==> config.mk <==
export PLATFORM = ihp-sg13g2
export DESIGN_NAME = reg_scoreboard
export DESIGN_NICKNAME = d
export VERILOG_FILES = /design/src/rtl/reg_scoreboard.sv
export SDC_FILE = /design/constraint.sdc
export NUM_CORES = 1
export LEC_CHECK = 0
export BUFFER_PORTS_ARGS = -buffer_cell sg13g2_buf_2
export CAP_MARGIN = 20
export CORE_MARGIN = 20
export CORE_UTILIZATION = 45
export CTS_CLUSTER_SIZE = 8
export DETAILED_ROUTE_END_ITERATION = 10
export PLACE_DENSITY_LB_ADDON = 0.1
export RECOVER_POWER = 100
export SETUP_SLACK_MARGIN = 0.5
export SKIP_LAST_GASP = 1
export SYNTH_ARGS = -nofsm -noshare
export SYNTH_HDL_FRONTEND = slang
export SYNTH_SLANG_ARGS = --single-unit
==> constraint.sdc <==
create_clock -name clk -period 15.1 [get_ports clk]
set_clock_uncertainty 0.05 [all_clocks]
set_input_delay 3.02 -clock clk [delete_from_list [all_inputs] [get_ports clk]]
set_output_delay 3.02 -clock clk [all_outputs]
set_load 0.05 [all_outputs]
==> src/rtl/reg_scoreboard.sv <==
// rtl/reg_scoreboard.sv - dual-issue register scoreboard with same-cycle writeback release
module reg_scoreboard #(
    parameter int NREG = 32
) (
    input  logic            clk,
    input  logic            reset,
    input  logic            hold,
    input  logic            flush,
    input  logic            issue_v0,
    input  logic            issue_v1,
    input  logic [4:0]      rs1_0,
    input  logic [4:0]      rs2_0,
    input  logic [4:0]      rd_0,
    input  logic [4:0]      rs1_1,
    input  logic [4:0]      rs2_1,
    input  logic [4:0]      rd_1,
    input  logic            rd_we_0,
    input  logic            rd_we_1,
    input  logic            wb_v0,
    input  logic            wb_v1,
    input  logic [4:0]      wb_rd0,
    input  logic [4:0]      wb_rd1,
    output logic            stall_0,
    output logic            stall_1,
    output logic            fire_0,
    output logic            fire_1,
    output logic [NREG-1:0] busy_vec,
    output logic [5:0]      pending_cnt,
    output logic            sb_err
);

    localparam logic [NREG-1:0] ONE = {{(NREG-1){1'b0}}, 1'b1};

    logic [NREG-1:0] rel;
    logic [NREG-1:0] eb;
    logic [NREG-1:0] set0;
    logic [NREG-1:0] set1;
    logic [NREG-1:0] busy_nxt;
    logic [5:0]      cnt_nxt;
    logic            hazard0;
    logic            hazard1;
    logic            pair;
    logic            err_hit;

    function automatic logic hz(input logic [4:0] rs, input logic [NREG-1:0] e);
        return (rs != 5'd0) && e[rs];
    endfunction

    always_comb begin
        rel = '0;
        for (int r = 1; r < NREG; r++) begin
            rel[r] = (wb_v0 && wb_rd0 == 5'(r)) || (wb_v1 && wb_rd1 == 5'(r));
        end
    end

    assign eb = busy_vec & ~rel;

    assign hazard0 = hz(rs1_0, eb) | hz(rs2_0, eb) | (rd_we_0 & hz(rd_0, eb));
    assign hazard1 = hz(rs1_1, eb) | hz(rs2_1, eb) | (rd_we_1 & hz(rd_1, eb));

    // Slot 1 may not consume or overwrite what slot 0 produces in the same cycle
    assign pair = issue_v0 & rd_we_0 & (rd_0 != 5'd0) &
                  ((rd_0 == rs1_1) | (rd_0 == rs2_1) | (rd_we_1 & (rd_0 == rd_1)));

    assign stall_0 = issue_v0 & (hazard0 | hold | flush);
    assign stall_1 = issue_v1 & (stall_0 | hold | flush | pair | hazard1);
    assign fire_0  = issue_v0 & ~stall_0;
    assign fire_1  = issue_v1 & ~stall_1;

    assign set0 = (fire_0 && rd_we_0 && rd_0 != 5'd0) ? (ONE << rd_0) : '0;
    assign set1 = (fire_1 && rd_we_1 && rd_1 != 5'd0) ? (ONE << rd_1) : '0;

    assign busy_nxt = flush ? '0 : (eb | set0 | set1);

    always_comb begin
        cnt_nxt = '0;
        for (int i = 0; i < NREG; i++) begin
            cnt_nxt = cnt_nxt + 6'(busy_nxt[i]);
        end
    end

    // Writeback to an idle register, or both ports retiring the same register
    assign err_hit = ~flush & (
                     (wb_v0 && wb_rd0 != 5'd0 && !busy_vec[wb_rd0]) ||
                     (wb_v1 && wb_rd1 != 5'd0 && !busy_vec[wb_rd1]) ||
                     (wb_v0 && wb_v1 && wb_rd0 == wb_rd1 && wb_rd0 != 5'd0));

    always_ff @(posedge clk or negedge reset) begin
        if (!reset) begin
            busy_vec    <= '0;
            pending_cnt <= '0;
            sb_err      <= 1'b0;
        end else begin
            busy_vec    <= busy_nxt;
            pending_cnt <= cnt_nxt;
            if (err_hit) begin
                sb_err <= 1'b1;
            end
        end
    end

endmodule

==> results of run 1 <==
-- layout by cell type (no fill, tap or decap), types with 44 or more instances in the layout --
cell type / Yosys / final
sg13g2_nor2_1: 89 / 90
sg13g2_nand2_1: 85 / 86
sg13g2_nor3_1: 55 / 55
sg13g2_and2_1: 46 / 46
sg13g2_inv_1: 47 / 48
sg13g2_nand3_1: 76 / 76
sg13g2_buf_1: 73 / 115
sg13g2_a21oi_1: 85 / 87
sg13g2_buf_2: 30 / 44
sg13g2_a221oi_1: 60 / 60
sg13g2_nand4_1: 56 / 56
-- stage by stage --
| step | hold slack [ps] | cells | utilization (%) | total power, uW |
|---|---|---|---|---|
| floorplan | 356 | 1188 | - | 194 |
| global placement | 231 | 1217 | 46.1 | 210 |
| detailed placement | 237 | 1217 | 46.1 | 209 |
| CTS | 247 | 1227 | 46.8 | 282 |
| global route | 265 | 1227 | 46.4 | 292 |
| finish | 242 | 1227 | 46.4 | 284 |
-- power by group through the flow --
stage	Combinational, uW	Sequential, uW	Clock (uW)
2_1_floorplan	52.0	142	0
5_1_grt	74.1	140	77.9
3_5_place_dp	67.8	142	0
4_1_cts	68.1	140	73.7
6_report	69.7	140	73.7
3_3_place_gp	68.1	142	0
-- flip-flops by register name (all words and copies together) (netlist names) --
register,cells
sb_err,1
pending_cnt,6
busy_vec,32
-- final timing paths --
kind / end / slack, ps / cells after the start
hold reg to reg: sb_err / 240 / 2
setup reg to reg: pending_cnt[3] / 9250 / 24
min in group asynchronous: pending_cnt[5] / 3060 / 1
setup / recovery: stall_1 / 5710 / 14
hold / removal: sb_err / 240 / 2
max in group asynchronous: busy_vec[7] / 11210 / 4
-- layer usage --
layer	vias up	GRT usage, %
Metal1	4490	-
Metal2	4677	30.8
Metal3	736	21.0
Metal4	58	1.67
Metal5	-	0.378
-- worst max-delay path: stages --
cell	delay (ps)
sg13g2_buf_1	90
sg13g2_buf_1	160
sg13g2_nor2_1	300
sg13g2_a221oi_1	480
sg13g2_mux2_1	220
sg13g2_a22oi_1	90
sg13g2_a221oi_1	100
sg13g2_nor4_1	540
sg13g2_nand2_1	300
sg13g2_o21ai_1	380
sg13g2_buf_1	220
sg13g2_nand2_1	130
sg13g2_and2_1	110
sg13g2_buf_1	180
-- area by class of cell --
class | instances | area, um2 | share of cell area, %
inverters | 48 | 263 | 1.84
flip-flops and latches | 39 | 1910 | 13.3
clock inverters | 1 | 5.44 | 0.0380
clock buffers | 9 | 212 | 1.48
repair buffers | 159 | 1230 | 8.62
multi-input cells | 971 | 10700 | 74.7
-- logic make-up (layout without fill, tap and decap cells) --
group / count (synthesis) / in the layout / synth area share, %
xor+xnor: 60 / 60 / 6.11
compound gates: 260 / 260 / 20.3
mux: 29 / 29 / 6.49
buf+inv: 178 / 217 / 11.3
flops: 39 / 39 / 13.4
simple gates: 622 / 622 / 42.4
==> results, run 1 <==
- The detailed router finished its first iteration with about 1100 violations.
- The root buffer cell chosen for the clock tree is sg13g2_buf_8.
- The die height is 218 um.
- Of the synthesized area, sequential elements account for a little over an eighth.
- After routing the design area is between 0.01 and 0.015 mm2.
- The flow inserted 0 tap cells.
- The number of H-tree levels is 3.
- After synthesis the cells add up to 0.0143 mm2.
- By area the synthesized netlist is led by sg13g2_dfrbpq_1, sg13g2_a221oi_1, sg13g2_a21oi_1.
- The leakage power of the design is 1.05 uW.
- The worst pin sits at a relative slew slack of 63.0%.
- The first detailed-routing pass ran for 5 iterations.
- The count of fill cells added during filler insertion is 2071.
- The post-CTS setup buffer count is 0.
- For this design the ratio of total power to cell area is 19.8 mW/mm2.
- The yosys synthesis warning count is 1.
- The routed wire length is 48.7 mm.
- The number of max-fanout violations in the final report is 0.
- At the worst endpoint, the required time is 12030 ps.
- The clock tree buffer depth is 2.
- The cell taking the most area after synthesis is sg13g2_dfrbpq_1.
- The region available for standard cell placement spans 0.0309 mm2.
- The switching part of the total is a little over a quarter.
- The flow ran to the end, and the final reports show no timing, DRC or antenna violations.
- A synthesized cell averages 12.0 um2.
- For the pin with the worst max-slew slack, the measured transition is ~930 ps.
- By count the netlist is led by sg13g2_nor2_1, sg13g2_a21oi_1, sg13g2_nand2_1.
- The synthesized instance count is 1188.
- Prior to clock tree synthesis, the placed netlist has a worst setup slack of approximately 6300 ps.
- The placed instances occupy a cell area of 0.0142 mm2.
- For this run, the total global-route usage over all layers was measured as 13.2%.
- IR analysis of the VDD net gives a maximum drop of between 0.001 and 0.0015 V.
- In the post-route analysis, the smallest setup slack over all paths is 5710 ps.
- The chip width is 218 um.
- The worst setup path is captured at an output pin.
- In the final routing, the length of wire on Metal2 measures 20.8 mm.
- For this design the total switching power over the nets is 74.6 uW.
- The routability congestion estimate from global placement is 0.642.
- The final period utilization is 62.2%.
- The launching instance or port of the critical path is wb_rd0[1].
- The total nets after synthesis is 1238.
- After legalization and detailed placement, the total HPWL measured 40.2 mm.
- The quantity of I/O buffers inserted on ports is 92.
- The final hold violation count is 0.
- Entering global routing, the biggest net connects 9 pins.
- The highest metal layer with signal wires is Metal5.
- For this configuration, the core starts out at a cell density of 46.2%.
- The via count of the first global-routing pass came to between 9000 and 10000.
- The worst min-delay path startpoint is sb_err.
- The clock period minus worst slack is 9390 ps.
- The launch instance of the worst register-to-register path is busy_vec[27].
- The number of antenna violations at the first check in global routing is 0.
- The global-route wire length before repair is 70.5 mm.
- Among all flip-flop cells after synthesis, the most frequent one is sg13g2_dfrbpq_1.
- The routed wire length on Metal4 is 5.41 mm.
- The critical path arrival is 6320 ps.
- In the final layout, the share of cells above drive strength 1 is 7.33%.
- The number of buffers inserted for hold repair after clock tree synthesis is 0.
- In this run the count of I/O pins placed on the die edge is 93.
- Max-cap violations in this run came to 0.
- Clock-pin slew was measured on the worst setup and hold paths at 30 ps.
- The final antenna diode count is 0.
- The design internal power is 208 uW.
- The top cell type by area accounts for 13.4% of the synthesized area.
- The Metal3 wire length is 21.9 mm.
- The floorplan has 46 rows.
- The critical path in this run is classified as in2out.
- The clock reaches the later pin of the worst-skew pair after 180 ps.
- The number of clock sinks seen by CTS is 39.
- The total DRC errors in the routed layout is 0.
- The path category of the worst min-delay check is reg2reg.
- Derived from the worst setup path, the maximum achievable clock frequency is about 110 MHz.
- Synthesis instantiated 40 different standard cells from the library.
- The worst setup path is launched from a primary input.
- TritonCTS created 9 clock buffers.
- The maximum fanout along the worst path is 8.
- The number of nets at the end of the flow is 1278.
- The die covers between 0.04 and 0.05 mm2.
- Counting flops and latches in the post-synthesis netlist gives 39.
- The number of pins exceeding their max-slew limit in the final report came to 0.
- TritonCTS built the clock tree.
- The cell with the most instances after synthesis is sg13g2_nor2_1.
- The layout-stage area growth over the synthesis result is 0.394%.
- Setup violations remaining at the end of the flow were counted as 0.
- Sequential cells burn 49.4% of the power.
- The number of cells upsized or downsized after cts is 0.
- Setup repair after global routing left no endpoint under its margin.
- The antenna violation net count after detailed routing is 0.
- Using the TritonRoute via totals, the vias-per-cell ratio works out to 8.12.
- For this run the aggregate overflow at the end of global routing stands at 0.
- The logic gate share of total power is 24.6%.
- After routing, the total negative slack on setup checks comes to 0 ps.
- The vias after detailed routing is 9961.
- The clock network accounts for 26.0% of the total power.
- Dividing the detail-routed wire length by the instance count gives between 30 and 40 um.
No activity file was read; power rests on OpenSTA's default activity.
==> run 2, diff against run 1 <==
==> constraint.sdc (replaced) <==
create_clock -name clk -period 8.9 [get_ports clk]
set_clock_uncertainty 0.05 [all_clocks]
set_input_delay 1.78 -clock clk [delete_from_list [all_inputs] [get_ports clk]]
set_output_delay 1.78 -clock clk [all_outputs]
set_load 0.05 [all_outputs]
==> run 2 against run 1 <==
Net effect:
- sequential power rose by 70%
- non-clock buffer count grew 1
- total power increased by 69%
- clock power increased by 70%
- first-iteration DRC count down 13%
- utilization about the same
- global-route usage is 0.24 points lower
- via count down 0.90%
- wire length is 0.57% lower
- die area did not move
- hold slack got worse by 3.8 ps
- cell area is essentially flat
==> results, run 2 (synthesis results as in run 1) <==
- The count of fill cells added during filler insertion was 2070 (was 2071).
- Commonest non-fill, non-tap cells in the layout: sg13g2_buf_1, sg13g2_nor2_1, sg13g2_nand2_1 (was sg13g2_buf_1, sg13g2_nor2_1, sg13g2_a21oi_1).
- The accumulated negative setup slack is 0 ps (unchanged).
- The overall routing resource usage is 12.9% (was 13.2%).
- The routability congestion estimate from global placement is 0.622 (was 0.642).
- The gate family responsible for the most delay along the worst path is simple AND/OR/NAND/NOR gates (unchanged).
- The design internal power is 353 uW (was 208 uW).
- The commonest non-fill, non-tap cell in the layout is sg13g2_buf_1 (unchanged).
- The final design area excluding fillers is 0.0143 mm2 (about the same).
- The number of placement rows is 46 (unchanged).
- The final critical path takes up ~90% of the cycle.
- The final-report setup violation count is 0 (unchanged).
- Unrepaired setup endpoints after global routing: false (unchanged).
- The number of max-fanout violations in the final report was 0 (unchanged).
- The clock-pin slew reported for the worst setup and hold paths after clock tree synthesis is 30 ps (about the same).
- The switching part of the total is 26.2% (was 26.3%).
- The clock buffer count from CTS is 9 (unchanged).
- The routed via count divided by cell count is 8.04 (was 8.12).
- The critical path depth came to 29 (was 14).
- The ratio of cells with drive above 1 in the final layout came to 7.17% (was 7.33%).
- The overall power consumption is 480 uW (was 284 uW).
- The fmax is 128 MHz.
- The number of buffers and inverters on the critical path is 6 (was 4).
- The die height is 218 um (unchanged).
- The core outline area is 0.0309 mm2 (unchanged).
- The cell depth of the worst flop-to-flop path is 25 (was 24).
- The starting DRC count in detailed routing is 914 (was 1051).
- The relative contribution of the clock network to total power was 26.0% (about the same).
- The Metal3 wire length is 21.9 mm (about the same).
- The max-cap check violation count came to 0 (unchanged).
- The sequential group share of total power is 49.6% (was 49.4%).
- The total DRC errors in the routed layout was 0 (unchanged).
- Largest registers: busy_vec (32), pending_cnt (6), sb_err (1) (unchanged).
- The vias after detailed routing came to 9871 (was 9961).
- The placed cell area came to 0.0142 mm2 (about the same).
- The number of nets at the end of the flow is 1279 (was 1278).
- The endpoint of the worst setup timing path is pending_cnt[3] (was stall_1).
- The final cell count without fillers is 1228 (was 1227).
- The global-route wire length before repair is 69.6 mm (was 70.5 mm).
- The number of clock sinks seen by CTS is 39 (unchanged).
- The layout-stage area growth over the synthesis result is 0.445% (was 0.394%).
- The relative slew slack came to 62.8% (was 63.0%).
- The starting utilization of the core area is 46.2% (unchanged).
- The type of element launching the critical path is a primary input (unchanged).
- The worst path required time is 8880 ps (was 12030 ps).
- The length of the first detailed-routing pass in iterations came to 5 (unchanged).
- The final hold violation count is 0 (unchanged).
- The flip-flop count of the largest register, all copies and words added is 32 (unchanged).
- The number of ports placed on the die boundary came to 93 (unchanged).
- The number of antenna violations at the first check in global routing is 0 (unchanged).
- The maximum fanout along the worst path is 8 (unchanged).
- The quantity of I/O buffers inserted on ports is 92 (unchanged).
- The routed design could run at a clock period as short as 7790 ps.
- The type of the worst setup path is in2reg (was in2out).
- The category of the worst setup path capture point is a flop (was output pin).
- The sum of routed wire segments on Metal2 is 19.9 mm (was 20.8 mm).
- The library cell contributing the largest single delay on the critical path is sg13g2_a221oi_1 (was sg13g2_nor4_1).
- The critical register-to-register path endpoint is pending_cnt[3] (unchanged).
- The total instance count after detailed placement is 1218 (was 1217).
- The path category of the worst min-delay check is reg2reg (unchanged).
- The critical path arrival is 7770 ps (was 6320 ps).
- The register with the highest flop count is busy_vec (unchanged).
- The final antenna diode count was 0 (unchanged).
- The pin count of the biggest net entering global routing came to 9 (unchanged).
- The clock tree buffer depth came to 2 (unchanged).
- The logic gate share of total power is 24.4% (was 24.6%).
- The setup slack of the worst register-to-register path is 3470 ps (was 9250 ps).
- The die footprint was 0.0475 mm2 (unchanged).
- The register area is 0.00191 mm2 (unchanged).
- The most used cell along the critical path is sg13g2_a221oi_1 (was sg13g2_buf_1).
- The routed wire length was 48.4 mm (was 48.7 mm).
- The routed wire length on Metal4 is 5.89 mm (was 5.41 mm).
- The worst-skew pair later-pin latency is 170 ps (was 180 ps).
- The CTS tree is built (unchanged).
- Outcome: finished clean (unchanged).
- The number of well taps is 0 (unchanged).
- The largest vdd supply drop is 0.00167 V (was 0.00110 V).
- The launching instance or port of the critical path is wb_rd1[2] (was wb_rd0[1]).
- The sum of net half-perimeters after detailed placement is 39.2 mm (was 40.2 mm).
- The launch instance of the worst register-to-register path is busy_vec[3] (was busy_vec[27]).
- The post-CTS setup buffer count is 0 (unchanged).
- The multi-input logic area came to 0.0107 mm2 (unchanged).
- The total global routing overflow is 0 (unchanged).
- The number of buffers inserted for hold repair after clock tree synthesis is 0 (unchanged).
- The via count of the first global-routing pass came to 9284 (was 9379).
- The delay of the slowest cell on the worst path was 460 ps (was 540 ps).
- The ratio of total power to cell area is 33.5 mW/mm2 (was 19.8 mW/mm2).
- The slew of the pin with the lowest slew margin is 932 ps (was 929 ps).
- The antenna violation net count after detailed routing came to 0 (unchanged).
- The switching component of the power came to 125 uW (was 74.6 uW).
- The leakage power of the design came to 1.05 uW (about the same).
- The clock root buffer is sg13g2_buf_8 (unchanged).
- The number of pins exceeding their max-slew limit in the final report is 0 (unchanged).
- The chip width is 218 um (unchanged).
- The number of H-tree levels is 3 (unchanged).
- The average wire length per cell after detail routing came to 39.4 um (was 39.7 um).
- The number of cells upsized or downsized after cts was 0 (unchanged).
-- run 2: cell types whose count changed in the layout (fill, tap and decap cells not counted), sizes merged --
cell	change
buf	+1
-- run 2: worst min-delay path by stage --
stage | start | end | cells after the start
3_5_place_dp | sb_err | sb_err | 2
4_1_cts | sb_err | sb_err | 2
2_1_floorplan | sb_err | sb_err | 2
5_1_grt | sb_err | sb_err | 2
3_3_place_gp | sb_err | sb_err | 2
6_report | sb_err | sb_err | 2
-- run 2: stage by stage --
step | utilization (%) | hold slack (ps) | worst slack, ps
after floorplan | - | 356 | 3090
after global placement | 46.1 | 228 | 1630
after detailed placement | 46.1 | 229 | 1510
after CTS | 46.8 | 238 | 1680
after global routing | 46.4 | 248 | 717
final | 46.4 | 238 | 1110
-- run 2: power by group through the flow --
stage	combinational (uW)	clock [uW]	sequential [uW]
3_5_place_dp	114	0	240
4_1_cts	114	126	238
5_1_grt	124	133	238
6_report	117	125	238
3_3_place_gp	114	0	240
2_1_floorplan	88.2	0	241
-- run 2: layout make-up --
type,count,share of cell area (%)
Clock inverter,1,0.0380
Sequential cell,39,13.3
Multi-Input combinational cell,971,74.6
Inverter,48,1.82
Clock buffer,9,1.48
Timing Repair Buffer,160,8.68
-- run 2: worst min-delay path, cell delays in order (launching register included) --
cell             delay [ps]
sg13g2_dfrbpq_1         180
sg13g2_inv_1             40
sg13g2_o21ai_1           40
-- run 2: metal layers --
metal	up-vias	global-route usage, %	part of all wire [%]
Metal1	4488	-	-
Metal2	4616	29.3	41
Metal3	699	21.1	45
Metal4	68	2.06	12
Metal5	-	0.364	1.5
==> run 3, diff against run 2 <==
--- a/config.mk
+++ b/config.mk
@@ -6,7 +6,9 @@
 export NUM_CORES = 1
 export LEC_CHECK = 0
 export BUFFER_PORTS_ARGS = -buffer_cell sg13g2_buf_2
-export CAP_MARGIN = 20
+export CAP_MARGIN = 25
+export CELL_PAD_IN_SITES_DETAIL_PLACEMENT = 0
+export CELL_PAD_IN_SITES_GLOBAL_PLACEMENT = 1
 export CORE_MARGIN = 20
 export CORE_UTILIZATION = 45
 export CTS_CLUSTER_SIZE = 8
==> run 3 against run 2 <==
Net effect:
- final cell count stayed put
- via count shrank 1.2%
- flip-flop and latch count stayed put
- first-iteration DRC count up 15%
- critical endpoint unchanged
- largest power group unchanged
- utilization about the same
- total power shrank 0.53%
- hold slack worse by 4.9 ps
- die area unchanged
- highest routed layer unchanged
- global-route usage up 0.28 points
==> results, run 3 (synthesis results as in run 1) <==
- The length of the first detailed-routing pass in iterations is 5 (unchanged).
- The number of antenna violations at the first check in global routing is 0 (unchanged).
- The routed wire length on Metal4 is 4.69 mm (was 5.89 mm).
- The maximum fanout along the worst path came to 8 (unchanged).
- Unrepaired setup endpoints after global routing: false (unchanged).
- The core outline area is 0.0309 mm2 (unchanged).
- The average wire length per cell after detail routing came to 39.7 um (was 39.4 um).
- The worst path required time is 8890 ps (was 8880 ps).
- The clock root buffer was sg13g2_buf_8 (unchanged).
- The die footprint is 0.0475 mm2 (unchanged).
- The number of well taps is 0 (unchanged).
- The largest vdd supply drop is 0.000717 V (was 0.00167 V).
- The global-route wire length before repair is 70.8 mm (was 69.6 mm).
- The number of ports placed on the die boundary is 93 (unchanged).
- The final setup slack of the worst path is 1040 ps (was 1110 ps).
- Largest registers: busy_vec (32), pending_cnt (6), sb_err (1) (unchanged).
- The post-CTS setup buffer count was 0 (unchanged).
- The fmax is 127 MHz (was 128 MHz).
- The number of placement rows is 46 (unchanged).
- The number of nets at the end of the flow is 1279 (unchanged).
- The accumulated negative setup slack is 0 ps (unchanged).
- The ratio of cells with drive above 1 in the final layout came to 7.33% (was 7.17%).
- Commonest non-fill, non-tap cells in the layout: sg13g2_buf_1, sg13g2_nor2_1, sg13g2_nand2_1 (unchanged).
- The delay of the slowest cell on the worst path is 480 ps (was 460 ps).
- The clock period minus worst slack is 7860 ps (was 7790 ps).
- The worst-skew pair later-pin latency came to 170 ps (about the same).
- The sum of net half-perimeters after detailed placement was 39.8 mm (was 39.2 mm).
- The clock buffer count from CTS is 9 (unchanged).
- The quantity of I/O buffers inserted on ports is 92 (unchanged).
- The starting utilization of the core area is 46.2% (unchanged).
- The pin count of the biggest net entering global routing is 9 (unchanged).
- The number of pins exceeding their max-slew limit in the final report is 0 (unchanged).
- The routed via count divided by cell count came to 7.94 (was 8.04).
- The slew of the pin with the lowest slew margin is 1030 ps (was 932 ps).
- The worst slack at placement is 1220 ps (was 1510 ps).
- The register with the highest flop count is busy_vec (unchanged).
- The final antenna diode count is 0 (unchanged).
- Outcome: finished clean (unchanged).
- The category of the worst setup path capture point was a flop (unchanged).
- The die height is 218 um (unchanged).
- The flip-flop count of the largest register, all copies and words added came to 32 (unchanged).
- The final-report setup violation count is 0 (unchanged).
- The most used cell along the critical path is sg13g2_buf_1 (was sg13g2_a221oi_1).
- The clock-pin slew reported for the worst setup and hold paths after clock tree synthesis was 30 ps (about the same).
- The leakage power of the design is 1.06 uW (was 1.05 uW).
- The layout-stage area growth over the synthesis result was 0.420% (was 0.445%).
- The type of element launching the critical path was a primary input (unchanged).
- The overall power consumption is 477 uW (was 480 uW).
- The number of clock sinks seen by CTS is 39 (unchanged).
- The commonest non-fill, non-tap cell in the layout is sg13g2_buf_1 (unchanged).
- The path category of the worst min-delay check is reg2reg (unchanged).
- The number of H-tree levels was 3 (unchanged).
- The max-cap check violation count is 0 (unchanged).
- The type of the worst setup path is in2reg (unchanged).
- The final period utilization is 88.3% (was 87.6%).
- The final hold violation count is 0 (unchanged).
- The number of max-fanout violations in the final report is 0 (unchanged).
- The library cell contributing the largest single delay on the critical path is sg13g2_nor4_1 (was sg13g2_a221oi_1).
- The Metal3 wire length was 21.8 mm (was 21.9 mm).
- The final design area excluding fillers is 0.0143 mm2 (about the same).
- The count of fill cells added during filler insertion was 2017 (was 2070).
- The overall routing resource usage is 13.2% (was 12.9%).
- The number of buffers inserted for hold repair after clock tree synthesis is 0 (unchanged).
- The relative slew slack is 59.0% (was 62.8%).
- The via count of the first global-routing pass came to 9276 (was 9284).
- The clock tree buffer depth is 2 (unchanged).
- The number of cells upsized or downsized after cts is 0 (unchanged).
- The core occupancy in the finished layout is 46.4% (about the same).
- The CTS tree is built (unchanged).
- The total global routing overflow is 0 (unchanged).
- The ratio of total power to cell area is 33.3 mW/mm2 (was 33.5 mW/mm2).
- The antenna violation net count after detailed routing is 0 (unchanged).
- The routability congestion estimate from global placement is 0.616 (was 0.622).
- The routed wire length is 48.7 mm (was 48.4 mm).
- The placed cell area is 0.0142 mm2 (unchanged).
- The starting DRC count in detailed routing is 1047 (was 914).
- The sum of routed wire segments on Metal2 is 21.9 mm (was 19.9 mm).
- The total DRC errors in the routed layout is 0 (unchanged).
- The vias after detailed routing is 9756 (was 9871).
- The chip width is 218 um (unchanged).
- The critical path arrival was 7850 ps (was 7770 ps).
run 3: worst paths after layout:
kind | slack (ps) | depth (start not counted) | to | startpoint
worst min-delay path | 230 | 2 | sb_err | sb_err
max in group asynchronous | 6380 | 3 | busy_vec[8] | reset
worst max-delay path | 1040 | 29 | pending_cnt[3] | wb_rd0[0]
worst min register to register | 230 | 2 | sb_err | sb_err
worst max register to register | 3180 | 26 | pending_cnt[3] | busy_vec[30]
min in group asynchronous | 1850 | 1 | busy_vec[29] | reset
run 3: layout make-up:
cell class	count	area (um2)	area share [%]
Clock buffer	9	212	1.48
Clock inverter	1	5.44	0.0380
Inverter	48	263	1.84
Multi-Input combinational cell	971	10700	74.6
Sequential cell	39	1910	13.3
Timing Repair Buffer	160	1240	8.69
run 3: where the power goes:
group	switching [uW]	internal, uW
Combinational	75.5	41.1
Clock	46.9	74.5
Sequential	0.500	237
run 3: critical path: cells and delay by family:
kind,cells,cell delay (ps)
AOI/OAI and AO/OA,9,1960
and+or+nand+nor,10,2450
xor gates and xnor gates,2,260
muxes,2,420
buffers and inverters,6,990
run 3: per-layer routing:
metal	vias to the layer above	share of wire, %	track usage, %
Metal4	29	9.6	1.39
Metal2	4652	45	31.6
Metal1	4483	-	-
Metal3	592	45	21.1
Metal5	-	0.47	0
run 3: through the flow:
stage | cells | hold slack, ps
global route | 1228 | 267
global placement | 1218 | 222
CTS | 1228 | 234
finish | 1228 | 233
detailed placement | 1218 | 225
floorplan | 1188 | 356
